--- src/rtl/enc_quad_frontend_if.sv ---
// rtl/enc_quad_frontend_if.sv - encoder front-end signal bundle
interface enc_quad_frontend_if #(
  parameter int POS_W = 24
);
  logic             a_in;
  logic             b_in;
  logic             set_pos;
  logic [POS_W-1:0] set_val;
  logic             err_clr;
  logic             a_filt;
  logic             b_filt;
  logic             dir;
  logic [POS_W-1:0] pos;
  logic             step;
  logic             err;

  modport master (
    output a_in, b_in, set_pos, set_val, err_clr,
    input  a_filt, b_filt, dir, pos, step, err
  );

  modport slave (
    input  a_in, b_in, set_pos, set_val, err_clr,
    output a_filt, b_filt, dir, pos, step, err
  );
endinterface

--- src/rtl/enc_quad_frontend.sv ---
// rtl/enc_quad_frontend.sv - quadrature encoder sync, glitch filter, 4x decode and position count
// Optional glitch filter: define ENC_FILTER_EN.
module enc_quad_frontend #(
  parameter int FILT_LEN = 4,
  parameter int POS_W    = 24
) (
  input logic                clk,
  input logic                reset,
  enc_quad_frontend_if.slave bus
);

  if (FILT_LEN < 1 || FILT_LEN > 15) begin : g_filt_len_chk
    $error("FILT_LEN must be in 1..15");
  end

  typedef enum logic {INIT, RUN} state_t;

  state_t           state_q;
  logic             a_s1_q, a_s_q, b_s1_q, b_s_q;
  logic             a_filt_q, b_filt_q;
  logic             a_filt_d, b_filt_d;
  logic [1:0]       prev_q;
  logic [1:0]       fill_q;
  logic             dir_q, step_q, err_q;
  logic [POS_W-1:0] pos_q;
  logic             init_done;

  always_ff @(posedge clk or posedge reset) begin
    if (reset) begin
      a_s1_q <= 1'b0;
      a_s_q  <= 1'b0;
      b_s1_q <= 1'b0;
      b_s_q  <= 1'b0;
    end else begin
      a_s1_q <= bus.a_in;
      a_s_q  <= a_s1_q;
      b_s1_q <= bus.b_in;
      b_s_q  <= b_s1_q;
    end
  end

`ifdef ENC_FILTER_EN
  localparam logic [3:0] FILT_M1 = 4'(FILT_LEN - 1);

  logic [3:0] fca_q, fcb_q, fca_d, fcb_d;
  logic [3:0] stab_q;
  logic [1:0] last_q;

  always_comb begin
    a_filt_d = a_filt_q;
    b_filt_d = b_filt_q;
    fca_d    = 4'd0;
    fcb_d    = 4'd0;
    if (a_s_q != a_filt_q) begin
      if (fca_q == FILT_M1) a_filt_d = a_s_q;
      else                  fca_d    = fca_q + 4'd1;
    end
    if (b_s_q != b_filt_q) begin
      if (fcb_q == FILT_M1) b_filt_d = b_s_q;
      else                  fcb_d    = fcb_q + 4'd1;
    end
  end

  assign init_done = fill_q[1] && ({a_s_q, b_s_q} == last_q) && (stab_q == FILT_M1);

  always_ff @(posedge clk or posedge reset) begin
    if (reset) begin
      fca_q  <= 4'd0;
      fcb_q  <= 4'd0;
      stab_q <= 4'd0;
      last_q <= 2'b00;
    end else begin
      fca_q <= fca_d;
      fcb_q <= fcb_d;
      if (state_q == INIT) begin
        last_q <= {a_s_q, b_s_q};
        if (fill_q[1]) begin
          if ({a_s_q, b_s_q} != last_q) stab_q <= 4'd0;
          else if (stab_q != FILT_M1)   stab_q <= stab_q + 4'd1;
        end
      end
    end
  end
`else
  assign a_filt_d  = a_s_q;
  assign b_filt_d  = b_s_q;
  assign init_done = fill_q[1];
`endif

  // Map the Gray sequence 00,10,11,01 onto 0..3 so direction is the sign of the phase delta.
  function automatic logic [1:0] phase(input logic [1:0] ab);
    case (ab)
      2'b00:   phase = 2'd0;
      2'b10:   phase = 2'd1;
      2'b11:   phase = 2'd2;
      default: phase = 2'd3;
    endcase
  endfunction

  logic [1:0] delta;
  logic       fwd, rev, bad;

  always_comb begin
    delta = phase({a_filt_q, b_filt_q}) - phase(prev_q);
    fwd   = (delta == 2'd1);
    rev   = (delta == 2'd3);
    bad   = (delta == 2'd2);
  end

  always_ff @(posedge clk or posedge reset) begin
    if (reset) begin
      state_q  <= INIT;
      a_filt_q <= 1'b0;
      b_filt_q <= 1'b0;
      prev_q   <= 2'b00;
      fill_q   <= 2'd0;
      dir_q    <= 1'b0;
      step_q   <= 1'b0;
      err_q    <= 1'b0;
      pos_q    <= '0;
    end else begin
      a_filt_q <= a_filt_d;
      b_filt_q <= b_filt_d;
      step_q   <= 1'b0;
      if (bus.set_pos) pos_q <= bus.set_val;
      if (bus.err_clr) err_q <= 1'b0;
      unique case (state_q)
        INIT: begin
          // Wait until the synchronizer holds live line values before seeding the decoder.
          if (!fill_q[1]) fill_q <= fill_q + 2'd1;
          if (init_done) begin
            a_filt_q <= a_s_q;
            b_filt_q <= b_s_q;
            prev_q   <= {a_s_q, b_s_q};
            state_q  <= RUN;
          end
        end
        RUN: begin
          prev_q <= {a_filt_q, b_filt_q};
          if (fwd) begin
            if (!bus.set_pos) pos_q <= pos_q + POS_W'(1);
            dir_q  <= 1'b1;
            step_q <= 1'b1;
          end else if (rev) begin
            if (!bus.set_pos) pos_q <= pos_q - POS_W'(1);
            dir_q  <= 1'b0;
            step_q <= 1'b1;
          end else if (bad) begin
            err_q <= 1'b1;
          end
        end
      endcase
    end
  end

  assign bus.a_filt = a_filt_q;
  assign bus.b_filt = b_filt_q;
  assign bus.dir    = dir_q;
  assign bus.pos    = pos_q;
  assign bus.step   = step_q;
  assign bus.err    = err_q;

endmodule
--- src/flat_wrapper.sv ---
// flat-port wrapper written by rule: the top's interface ports become plain ports
module enc_quad_frontend_flat 
#(
  parameter int FILT_LEN = 4,
  parameter int POS_W    = 24
)
  (clk, reset, bus_a_in, bus_b_in, bus_set_pos, bus_set_val, bus_err_clr, bus_a_filt, bus_b_filt, bus_dir, bus_pos, bus_step, bus_err);
  enc_quad_frontend_if #(.POS_W(POS_W)) bus_i ();
  input logic clk;
  input logic reset;
  input wire logic [$bits(bus_i.a_in)-1:0] bus_a_in;
  input wire logic [$bits(bus_i.b_in)-1:0] bus_b_in;
  input wire logic [$bits(bus_i.set_pos)-1:0] bus_set_pos;
  input wire logic [$bits(bus_i.set_val)-1:0] bus_set_val;
  input wire logic [$bits(bus_i.err_clr)-1:0] bus_err_clr;
  output wire logic [$bits(bus_i.a_filt)-1:0] bus_a_filt;
  output wire logic [$bits(bus_i.b_filt)-1:0] bus_b_filt;
  output wire logic [$bits(bus_i.dir)-1:0] bus_dir;
  output wire logic [$bits(bus_i.pos)-1:0] bus_pos;
  output wire logic [$bits(bus_i.step)-1:0] bus_step;
  output wire logic [$bits(bus_i.err)-1:0] bus_err;
  assign bus_i.a_in = bus_a_in;
  assign bus_i.b_in = bus_b_in;
  assign bus_i.set_pos = bus_set_pos;
  assign bus_i.set_val = bus_set_val;
  assign bus_i.err_clr = bus_err_clr;
  assign bus_a_filt = bus_i.a_filt;
  assign bus_b_filt = bus_i.b_filt;
  assign bus_dir = bus_i.dir;
  assign bus_pos = bus_i.pos;
  assign bus_step = bus_i.step;
  assign bus_err = bus_i.err;
  enc_quad_frontend #(.FILT_LEN(FILT_LEN), .POS_W(POS_W)) u_core (.clk(clk), .reset(reset), .bus(bus_i));
endmodule
--- config.mk ---
export PLATFORM = ihp-sg13g2
export DESIGN_NAME = enc_quad_frontend_flat
export DESIGN_NICKNAME = d
export VERILOG_FILES = /design/src/rtl/enc_quad_frontend_if.sv /design/src/rtl/enc_quad_frontend.sv /design/src/flat_wrapper.sv
export SDC_FILE = /design/constraint.sdc
export NUM_CORES = 1
export LEC_CHECK = 0
export BUFFER_PORTS_ARGS = -buffer_cell sg13g2_buf_4
export CAP_MARGIN = 20
export CORE_MARGIN = 20
export CORE_UTILIZATION = 25
export DETAILED_ROUTE_END_ITERATION = 8
export GPL_ROUTABILITY_DRIVEN = 0
export PLACE_DENSITY_LB_ADDON = 0.15
export RECOVER_POWER = 25
export SLEW_MARGIN = 20
export SYNTH_ARGS = -nofsm -noshare
export SYNTH_HDL_FRONTEND = slang
export SYNTH_SLANG_ARGS = --single-unit
export TNS_END_PERCENT = 1
--- constraint.sdc ---
create_clock -name clk -period 1.6 [get_ports clk]
set_clock_uncertainty 0.1 [all_clocks]
set_input_delay 0.08 -clock clk [delete_from_list [all_inputs] [get_ports clk]]
set_output_delay 0.08 -clock clk [all_outputs]
set_load 0.03 [all_outputs]
==> run summary, run 1 <==
Once detail routing completed, the nets flagged for antenna violations numbered 0. After clock tree synthesis, the clock-pin slew on the worst setup and hold paths is 0.04 ns. In the post-synthesis netlist, the biggest area contributors are sg13g2_dfrbpq_1 (40%), sg13g2_nor4_1 (4.6%), sg13g2_a22oi_1 (4.2%), sg13g2_nand3_1 (3.9%), sg13g2_nor2b_1 (3.9%).

After routing the design area is 6490 sq um. Counting every instance in the synthesized netlist gives 321. The logs give 0 for the number of maximum-capacitance violations and 4700 sq um for the post-synthesis instance area. Die area: 31400 sq um. The tightest hold path in the finished design has a slack of 0.0972 ns.

The area growth from synthesis to final layout is 38.0%, and the data arrival time of the critical path is 1.51 ns. Among all cell types in the netlist, the one instantiated most often is sg13g2_dfrbpq_1. By startpoint and endpoint, the worst setup path is classified as reg -> reg. The final hold violation count is 0, and the aggregate global routing overflow is 0.

Of all nets on the critical path, the largest fanout is 5. The clock period minus final worst setup slack was 1.51 ns. STA classifies the critical path endpoint as a flop. The run gives 5160 uV as the worst-case vdd ir drop.

CTS saw 38 sinks. Once layout is complete, the cells apart from fillers number 455. Pin count of the biggest net entering global routing: 9.

The total wire length came out at 12200 um. In the synthesized netlist the dominant register cell turns out to be sg13g2_dfrbpq_1. For this run, design rule violations remaining after detail routing come to 0. The total of warnings raised by yosys is 1. 59 I/O pins were placed.

The die span in x came out at 177 um. The first global-routing pass estimated 19200 um of wire. In this run the number of H-tree levels came out at 3. Leakage dissipation: 760 nW. The flow ran to the end, and the final reports show no timing, DRC or antenna violations. The setup violation total in the final timing report came out at 0. Kind of start point of the critical path: a flop. Summing all multi-input logic gate instances after layout gives 2620 sq um.

The initial utilization of the core area, before any placement, comes to 26.0%. At the worst endpoint, the required time is 1.60 ns. The first-iteration detailed-routing DRC count came out at 154.

Sorting the synthesized cells by how often they occur yields sg13g2_dfrbpq_1 (38), sg13g2_nand2_1 (24), sg13g2_nand3_1 (20), sg13g2_nor2b_1 (20), sg13g2_nor4_1 (20). In the final layout, flip-flops and latches occupy 1870 sq um. In this run, distinct cell masters in the synthesized netlist total 29. Measured along the y axis, the die boundary spans 177 um. The logs give 0 for the number of pins exceeding their max-slew limit in the final report and 9750 um for the sum of net half-perimeters after detailed placement. The tools report the peak clock frequency supported by timing as 662 MHz.

After filler insertion, the fill cell instance count of the layout stands at 1195. Summing all placed instances gives a cell area of 5840 sq um. The detail-routed via count per cell is 6.07, and the total placed cells including tap cells is 414. The total of flip-flops plus latches after synthesis came out at 38. The tools report the clock tree buffer depth as 2. In this run the tightest slew margin relative to its limit is 87.2%. The number of nets in the synthesized netlist is 351. Post-layout total power: 2.75 mW. The share of the synthesized area in the top cell type is 39.6%, and the number of buffers inserted during clock tree synthesis is 9.

TritonCTS built the clock tree. For this run, the detailed router's first-pass iteration total came to 4. In this run the power density over the cells is 423 nW/um^2. Dividing the detail-routed wire length by the instance count gives 26.9 um.

For this run, the post-layout net count is 485. Placeable core region: 18100 sq um. After layout, the worst path uses 94.4% of the clock period.

The transition time of the tightest slew-check pin is 0.321 ns. The number of buffer cells added on primary ports was 58. Number of vias in the routed layout: 2763. The synthesized design spends more area on one cell type than any other, namely sg13g2_dfrbpq_1. The later pin in the worst-skew pair is clocked with a latency of 0.24 ns. The logs give 0 for the initial antenna violation count and 35 for the total number of placement rows. The antenna cell count was 0; the mean instance size in the synthesized netlist was 14.7 sq um. The logs give 2886 for the number of global-route vias before repair and 0 for the number of max-fanout violations in the final report.

For this run, the register share of the synthesized area comes to 39.6%. The share of layout cells above drive strength 1 came out at 18.7%. The type of the most critical hold path was reg -> reg. The number of well taps came out at 0. The cell sitting at the root of the clock tree is a sg13g2_buf_4. The final total negative setup slack is 0 ns, and the global-route usage over all layers is 5.48%.
==> metrics by stage <==
stage / util (%) / worst slack [ns]
floorplan: - / 0.0460
global placement: 32.3 / 0.106
detailed placement: 32.3 / 0.0781
CTS: 35.5 / 0.0586
global route: 35.9 / -0.0165
finish: 35.9 / 0.0898
==> power breakdown <==
| group | internal, mW | switching [mW] | total (mW) |
|---|---|---|---|
| clock network | 0.210 | 0.236 | 0.446 |
| logic | 0.375 | 0.430 | 0.805 |
| registers | 1.40 | 0.0950 | 1.50 |
==> final cells by class <==
cell class | count | share of cell area, %
Clock inverter | 2 | 0.168
Inverter | 17 | 1.42
Timing Repair Buffer | 144 | 27.3
Sequential cell | 38 | 28.8
Multi-Input combinational cell | 245 | 40.4
Clock buffer | 9 | 2.01
==> cells by family after synthesis <==
family,Yosys count,synth area share (%)
flops,38,39.6
buf+inv,38,5.36
compound gates,68,15.0
mux,7,2.70
xor+xnor,15,4.63
simple gates,155,32.7
==> flip-flops by register name (all words and copies together), names as in the netlist <==
| register | count |
|---|---|
| u_core.fill_q | 2 |
| u_core.bus.b_filt | 1 |
| u_core.state_q | 1 |
| u_core.bus.dir | 1 |
| u_core.b_filt_d | 1 |
| u_core.bus.pos | 24 |
| u_core.bus.a_filt | 1 |
| u_core.bus.step | 1 |
| u_core.a_filt_d | 1 |
| u_core.b_s1_q | 1 |
| u_core.bus.err | 1 |
| u_core.prev_q | 2 |
| u_core.a_s1_q | 1 |
==> critical path: stages, from the launching register on <==
cell,delay [ns]
sg13g2_dfrbpq_1,0.24
sg13g2_nand4_1,0.14
sg13g2_buf_4,0.11
sg13g2_or4_1,0.30
sg13g2_nor3_1,0.20
sg13g2_a21o_1,0.15
sg13g2_a21oi_1,0.06
sg13g2_a221oi_1,0.08
==> worst paths after layout <==
path | startpoint | to | slack [ns] | cells after the start
worst max-delay path | u_core.bus.pos[1] | u_core.bus.pos[22] | 0.09 | 7
min in group asynchronous | reset | u_core.bus.pos[4] | 0.24 | 2
worst max register to register | u_core.bus.pos[1] | u_core.bus.pos[22] | 0.09 | 7
worst min-delay path | u_core.a_s1_q | u_core.a_filt_d | 0.1 | 0
max in group asynchronous | reset | u_core.bus.pos[23] | 0.65 | 4
worst min register to register | u_core.a_s1_q | u_core.a_filt_d | 0.1 | 0
==> per-layer routing <==
layer,wire (um),track usage (%),part of all wire [%],vias up
Metal3,5690,9.17,46,49
Metal5,42,0,0.34,-
Metal4,274,0,2.2,3
Metal2,6240,13.2,51,1238
Metal1,-,-,-,1473
==> cells in the final DEF (no fill, tap or decap), drive strengths merged <==
| cell | n |
|---|---|
| dlygate4sd2 | 3 |
| dlygate4sd3 | 27 |
| or4 | 8 |
| buf | 123 |
| or2 | 6 |
| mux2 | 7 |
| xnor2 | 11 |
| nand4 | 8 |
| and3 | 2 |
| a221oi | 5 |
| nand3 | 20 |
| nand2b | 4 |
| a21oi | 18 |
| dfrbpq | 38 |
| inv | 19 |
| xor2 | 4 |
| nand2 | 24 |
| nand3b | 3 |
| a21o | 8 |
| a22oi | 18 |
| and2 | 3 |
| nor2 | 15 |
| o21ai | 19 |
| nor2b | 20 |
| nor3 | 11 |
| or3 | 6 |
| nor4 | 24 |
| and4 | 1 |
==> repair_timing <==
action / CTS / global route
resized for setup: 0 / 9
endpoints found under the setup margin: 0 / 18
setup buffers: 0 / 3
hold endpoints to repair: 27 / 0
hold buffers: 27 / 0
No activity file was read; power rests on OpenSTA's default activity.
==> run 2, diff against run 1 <==
- ABC_AREA: default -> 1
==> run summary, run 2 <==
The run finished, with violations left. The final reports fail on negative setup slack. The post-layout utilization of the core is 36.0% (+0.13 points).

The sequential power share was 46.4% (-8.1 points); the Metal3 wirelength from detailed routing was 6230 um (+9.4%). The master cell of the clock root buffer was sg13g2_buf_8. The detail-routed via count per cell works out to 5.60 (-7.8%).

The DRC violations left was 0 (unchanged); the total of warnings raised by yosys was 1 (unchanged). In the layout the commonest cells are sg13g2_buf_1 (74), sg13g2_nand2_1 (65), sg13g2_buf_4 (60). The total internal power is 2.33 mW (+17%), and the final hold violation count is 0 (unchanged). The routed length on Metal4 is 238 um (-13%), and the average wire per standard cell is 24.0 um (-11%). Total wire length: 13500 um (+10%). By count the netlist is led by sg13g2_nand2_1 (68), sg13g2_inv_1 (54), sg13g2_nor2_1 (49), sg13g2_nand3_1 (39). The signal on the critical path passes through inv_1, buf_1, nand3_1, nor2_2, nand3_1, nor2_2, nand3_1, nor3_2, nand2_2, nor2_2, nand2_2, nor2_2, nand2_2, nand2b_1, o21ai_1, a21oi_1, nand2_1, nand2_1.

For the initial cell density of the core, the log shows 26.0% (about the same). The post-layout total power was 3.32 mW (+21%). The number of maximum-capacitance violations was 0 (unchanged); the post-route antenna net violation count was 0 (unchanged). Signal routing reaches up to Metal4. The clock latency of the later-clocked register in the worst-skew pair was 0.17 ns (-0.07 ns).

The synthesized instance count came out at 404 (+26%). The I/O pin count is 59 (unchanged), and the CTS sink count is 38 (unchanged). The number of buffers inserted during clock tree synthesis is 9 (unchanged). For the number of max-fanout violations in the final report, the log shows 0 (unchanged).

The worst-case vdd ir drop is 9020 uV (+75%), and the number of well taps is 0 (unchanged). The post-synthesis instance area was 4960 sq um (+5.3%). Number of flip-flops under the largest register name: 24 (unchanged).

The worst setup path is launched from a flop. The die span in x is 181 um (+2.0%), and the largest fanout on the critical path is 8 (+3). The logs give 517 MHz (-22%) for the peak clock frequency supported by timing and -0.332 ns (-0.422 ns) for the worst path setup slack after routing.

For the global-route usage over all layers, the log shows 5.64% (+0.17 points). The share of layout cells above drive strength 1 works out to 19.7% (+1.0 points). The vertical extent of the die is 181 um (+2.0%), and the area growth from synthesis to final layout is 38.6%. The net count of the mapped netlist was 434 (+24%); the antenna cell count was 0 (unchanged). The transition time of the tightest slew-check pin is 0.242 ns (-0.0787 ns). In the post-synthesis netlist, the biggest area contributors are sg13g2_dfrbpq_1 (38%), sg13g2_nand2_1 (10%), sg13g2_nor2_1 (7.2%), sg13g2_nand3_1 (7.1%), sg13g2_a21oi_1 (7.0%). The switching share of power was 29.7% (+2.0 points); the switching power was 985 uW (+30%). The final total negative setup slack is -2.66 ns (-2.66 ns), and the worst slew slack as a fraction of its limit is 90.4% (+3.1 points). TritonCTS built the clock tree. The worst setup path is of the reg -> reg kind. The aggregate global routing overflow is 0 (unchanged), and the number of pins exceeding their max-slew limit in the final report is 0 (unchanged).

The largest stage delay on the critical path works out to 0.18 ns (-0.12 ns). The post-route clock period utilization was 121% (+26 points); the clock transition at the registers of the reported paths was 0.03 ns (about the same). The total of flip-flops plus latches after synthesis came out at 38 (unchanged). Clock period minus final worst setup slack: 1.93 ns (+0.422 ns). For the number of filler instances in the final layout, the log shows 1298 (+8.6%). The number of buffer cells added on primary ports was 58 (unchanged). The share of the synthesized area in the top cell type is 37.6% (-2.0 points), and the setup violation total in the final timing report is 12 (+12).

Among all cell types in the netlist, the one instantiated most often is sg13g2_nand2_1. The synthesized design spends more area on one cell type than any other, namely sg13g2_dfrbpq_1. Data arrival time of the critical path: 1.89 ns (+0.38 ns). The power per cell area is 483 nW/um^2 (+14%). The library cell used most frequently in the layout, excluding fill and tap cells, is sg13g2_buf_1.

The number of vias in the routed layout was 3153 (+14%); the placeable core region was 19100 sq um (+5.4%). The run gives 30.8% (+1.5 points) as the combinational power share. The logs give 9 (unchanged) for the pin count of the biggest net entering global routing and 117 (-24%) for the first-iteration detailed-routing DRC count. The number of buffer and inverter instances along the worst setup path is 2 (+1). The cell that appears most often on the critical path is sg13g2_nor2_2.

The tools report the required arrival time at the worst endpoint as 1.56 ns (-0.04 ns). The most used flip-flop cell after synthesis is sg13g2_dfrbpq_1. The logs give 32700 sq um (+4.1%) for the die area and 588 (+21%) for the net count of the finished layout. Count of distinct cell types in the synthesized netlist: 26 (-10%). Setup repair after global routing could not meet its margin everywhere. The tools report the clock share of power as 22.8% (+6.6 points). Cell with the largest stage delay on the worst path: sg13g2_dfrbpq_2. The run gives 2 (unchanged) as the clock tree buffer depth.

STA classifies the critical path endpoint as a flop. The tools report the leakage dissipation as 792 nW (+4.2%). The sum of net half-perimeters after detailed placement is 10900 um (+12%). Mean instance size in the synthesized netlist: 12.3 sq um (-16%).

The logs give 3284 (+14%) for the number of global-route vias before repair and 4 (unchanged) for the length of the first detailed-routing pass in iterations. Global-route wire length before repair: 21200 um (+10%). For the detailed-routing wirelength on Metal2, the log shows 7040 um (+13%). For the total number of placement rows, the log shows 36 (+2.9%). Total number of H-tree levels: 3 (unchanged). Category of cells accounting for the largest share of critical-path delay: simple AND/OR/NAND/NOR gates. The tools report the pre-CTS worst setup slack as -0.385 ns (-0.464 ns).

The portion of the post-synthesis area used by sequential elements was 37.6% (-2.0 points). In this run the worst hold path is classified as in -> reg. Initial antenna violation count: 0 (unchanged).
-- run 2: through the flow --
step / std cells / hold WS, ns / cell area (sq um)
finish: 563 / 0.0145 / 6870
detailed placement: 533 / 0.0720 / 6330
CTS: 562 / 0.00846 / 6820
global route: 563 / 0.0141 / 6870
floorplan: 404 / 0.0122 / 4960
global placement: 533 / 0.0720 / 6330
-- run 2: area by class of cell --
cell class	count	area, sq um	area share, %
clock buffers	14	249	3.62
clock inverters	2	10.9	0.159
inverters	54	298	4.33
multi-input cells	299	2720	39.6
flip-flops and latches	38	1870	27.2
repair buffers	156	1720	25.0
-- run 2: cells by family (layout without fill, tap and decap cells) --
kind of cell    Yosys count  after routing  synth area share (%)
simple gates            205            205                  34.9
buf+inv                  67            226                  8.50
compound gates           85             85                  16.4
xor+xnor                  9              9                  2.64
flops                    38             38                  37.6
-- run 2: path summary, 6_finish.rpt --
check | start | cells after the start | slack, ns | endpoint
worst max-delay path | u_core.bus.pos[3] | 18 | -0.33 | u_core.bus.pos[21]
worst min-delay path | bus_set_val[7] | 3 | 0.01 | u_core.bus.pos[7]
worst max register to register | u_core.bus.pos[3] | 18 | -0.33 | u_core.bus.pos[21]
worst min register to register | u_core.b_s1_q | 0 | 0.09 | u_core.b_filt_d
max in group asynchronous | reset | 4 | 0.62 | u_core.bus.pos[15]
min in group asynchronous | reset | 2 | 0.28 | u_core.bus.pos[2]
-- run 2: power groups by stage --
stage | logic [mW] | clock network, mW | registers (mW)
CTS | 1.02 | 0.781 | 1.54
detailed placement | 0.995 | 0 | 1.55
floorplan | 0.409 | 0 | 1.68
finish | 1.02 | 0.757 | 1.54
global placement | 0.994 | 0 | 1.55
global route | 1.12 | 0.826 | 1.56
-- run 2: per-layer routing --
layer | GRT usage (%) | vias up
Metal3 | 9.29 | 52
Metal2 | 13.8 | 1413
Metal4 | 0 | 0
Metal5 | 0 | -
Metal1 | - | 1688
-- run 2: worst register-to-register path, stage by stage (launching register included) --
cell	delay, ns
sg13g2_dfrbpq_2	0.18
sg13g2_inv_1	0.06
sg13g2_buf_1	0.09
sg13g2_nand3_1	0.12
sg13g2_nor2_2	0.08
sg13g2_nand3_1	0.12
sg13g2_nor2_2	0.09
sg13g2_nand3_1	0.12
sg13g2_nor3_2	0.12
sg13g2_nand2_2	0.07
sg13g2_nor2_2	0.07
sg13g2_nand2_2	0.07
sg13g2_nor2_2	0.16
sg13g2_nand2_2	0.09
sg13g2_nand2b_1	0.05
sg13g2_o21ai_1	0.05
sg13g2_a21oi_1	0.09
sg13g2_nand2_1	0.07
sg13g2_nand2_1	0.03
-- run 2: repair_timing --
item	4_1_cts	5_1_grt
hold buffers	12	0
pin swaps	5	4
endpoints found under the hold margin	12	0
gates resized for setup	6	15
endpoints found under the setup margin	13	24
setup buffers	1	1
==> run 3, diff against run 2 <==
- RECOVER_POWER: 25 -> default
==> run summary, run 3 (synthesis gave the netlist of run 2 again) <==
The flow ran to the end, but the final reports show violations. The final reports fail on negative setup slack. The transition time of the tightest slew-check pin is 0.242 ns (+0.00000906 ns), and the worst-case vdd ir drop is 9020 uV (about the same). The die area is 32700 sq um (unchanged). The initial cell density of the core is 26.0% (unchanged).

The power per cell area was 483 nW/um^2 (about the same). The initial antenna violation count was 0 (unchanged). The category of cells accounting for the largest share of critical-path delay is simple AND/OR/NAND/NOR gates. The tools report the clock tree buffer depth as 2 (unchanged). The average wire per standard cell is 24.0 um (+0.23%). STA classifies the critical path endpoint as a flop. The peak clock frequency supported by timing is 518 MHz (about the same).

The vertical extent of the die came out at 181 um (unchanged). The critical path starts at u_core.bus.pos[3]. The kind of start point of the critical path was a flop. The share of layout cells above drive strength 1 is 20.4% (+0.71 points), and the clock transition at the registers of the reported paths is 0.03 ns (about the same).

The number of buffer and inverter instances along the worst setup path was 2 (unchanged); the total number of H-tree levels was 3 (unchanged). Clock period minus final worst setup slack: 1.93 ns (-0.00192 ns). The worst slack on hold paths is 0.0138 ns (-0.000679 ns).

The number of flip-flops under the largest register name works out to 24 (unchanged). The master cell of the clock root buffer is sg13g2_buf_8. The largest individual stage delay along the critical path comes from the cell sg13g2_dfrbpq_2.

The number of filler instances in the final layout was 1297 (-0.077%); the DRC violations left was 0 (unchanged). The tools report the length of the first detailed-routing pass in iterations as 4 (unchanged). The tools report the sequential cell area in the final layout as 1870 sq um (unchanged). The multi-input logic area is 2720 sq um (unchanged). The tools report the CTS sink count as 38 (unchanged). The terminating pin of the worst hold path is u_core.bus.pos[7]. The type of the most critical hold path was in -> reg. The number of standard cells in the final layout excluding fillers was 563 (unchanged). The worst hold path begins at bus_set_val[7]. The antenna cell count is 0 (unchanged), and the number of global-route vias before repair is 3284 (unchanged). The sum of net half-perimeters after detailed placement came out at 10900 um (unchanged). The post-layout total power was 3.32 mW (+0.15%). Number of buffers inserted during clock tree synthesis: 9 (unchanged). The setup violation total in the final timing report was 12 (unchanged). The worst path setup slack after routing came out at -0.331 ns (+0.00192 ns). The critical path is of the reg -> reg type. The detail-routed via count per cell was 5.58 (-0.29%); the I/O pin count was 59 (unchanged). The largest stage delay on the critical path works out to 0.18 ns (about the same).

The net count of the finished layout is 588 (unchanged), and the number of buffer cells added on primary ports is 58 (unchanged). The placeable core region was 19100 sq um (unchanged). The post-route clock period utilization was 121% (about the same). The worst hold path depth was 3 (unchanged). The instance area at placement is 6330 sq um (unchanged), and the leakage dissipation is 792 nW (about the same). The endpoint identified for the worst register-to-register timing path is u_core.bus.pos[23]. The global-route usage over all layers was 5.64% (unchanged); the number of pins exceeding their max-slew limit in the final report was 0 (unchanged). For the pre-CTS worst setup slack, the log shows -0.385 ns (unchanged). The most frequent cell on the critical path was sg13g2_nand3_1. The number of well taps is 0 (unchanged), and the clock latency of the later-clocked register in the worst-skew pair is 0.17 ns (about the same). Number of vias in the routed layout: 3144 (-0.29%).

The worst register-to-register path begins at u_core.bus.pos[3]. For the aggregate global routing overflow, the log shows 0 (unchanged). Total wire length: 13500 um (+0.23%). The final hold violation count came out at 0 (unchanged).

Setup repair after global routing could not meet its margin everywhere. The data arrival time of the critical path is 1.89 ns (about the same), and the largest fanout on the critical path is 8 (unchanged). The required arrival time at the worst endpoint was 1.56 ns (about the same); the post-route cell area was 6870 sq um (+0.11%).

The area growth from synthesis to final layout is 38.7%. For the post-route antenna net violation count, the log shows 0 (unchanged). For the worst slew slack as a fraction of its limit, the log shows 90.4% (about the same). TritonCTS built the clock tree. The run gives 21200 um (unchanged) as the global-route wire length before repair. The tools report the first-iteration detailed-routing DRC count as 136 (+16%).

The tools report the slack of the worst reg-to-reg path as -0.33 ns (about the same). Traced cell by cell, the critical path runs through inv_1, buf_1, nand3_1, nor2_2, nand3_1, nor2_2, nand3_1, nor3_2, nand2_2, nor2_2, nand2_2, nor2_2, nand3_1, nand2b_1, nand3_1, nand2_1, nand2_1, nand2_1. Leaving out fill and tap cells, the most frequent cells in the layout are sg13g2_buf_1 (73), sg13g2_nand2_1 (65), sg13g2_buf_4 (64). The die span in x was 181 um (unchanged). The number of max-fanout violations in the final report was 0 (unchanged). The most common library cell in the layout ignoring fill and taps is sg13g2_buf_1. The logic depth of the worst register-to-register path works out to 18 (unchanged). The logs give 0 (unchanged) for the number of maximum-capacitance violations and 533 (unchanged) for the total placed cells including tap cells.

The critical path depth in cells is 18 (unchanged), and the total number of placement rows is 36 (unchanged). The run gives 9 (unchanged) as the pin count of the biggest net entering global routing.
run 3: cell count changes in the layout (fill, tap and decap cells not counted), sizes merged:
cell,before,now
dlygate4sd2,3,0
buf,155,158
run 3: worst min-delay path, cell delays in order:
cell            delay, ns
sg13g2_buf_4         0.06
sg13g2_nand2_1       0.03
sg13g2_nand3_1       0.08
run 3: worst max path at each step:
stage | end
detailed placement | u_core.bus.pos[23]
finish | u_core.bus.pos[23]
CTS | u_core.bus.pos[20]
floorplan | u_core.bus.pos[23]
global route | u_core.bus.pos[21]
global placement | u_core.bus.pos[23]
run 3: layer usage:
| metal | GRT usage, % | wire (um) | vias to the layer above |
|---|---|---|---|
| Metal1 | - | - | 1688 |
| Metal2 | 13.8 | 7050 | 1400 |
| Metal3 | 9.29 | 6260 | 56 |
| Metal4 | 0 | 224 | 0 |
| Metal5 | 0 | 0 | - |
run 3: timing repair:
| action | CTS | global route |
|---|---|---|
| setup endpoints to repair | 13 | 24 |
| endpoints found under the hold margin | 12 | 0 |
| hold buffers | 12 | 0 |
| setup buffers | 1 | 1 |
| pin swaps | 5 | 4 |
| resized for setup | 6 | 15 |
| gates cloned | 0 | 0 |
run 3: cell type report:
| class | count | area share (%) |
|---|---|---|
| multi-input combinational | 299 | 39.6 |
| sequential | 38 | 27.2 |
| timing repair buffer | 156 | 25.1 |
| inverter | 54 | 4.33 |
| clock buffer | 14 | 3.62 |
| clock inverter | 2 | 0.158 |
run 3: report_power, final:
group	total, mW	internal [mW]	switching, mW
Sequential	1.54	1.45	0.0854
Combinational	1.02	0.426	0.598
Clock	0.758	0.453	0.305
run 3: metrics by stage:
stage / util [%] / TNS, ns
6_report: 36.0 / -2.63
3_3_place_gp: 33.2 / -2.47
5_1_grt: 36.0 / -5.26
3_5_place_dp: 33.2 / -2.75
2_1_floorplan: - / -3.56
4_1_cts: 35.7 / -2.61
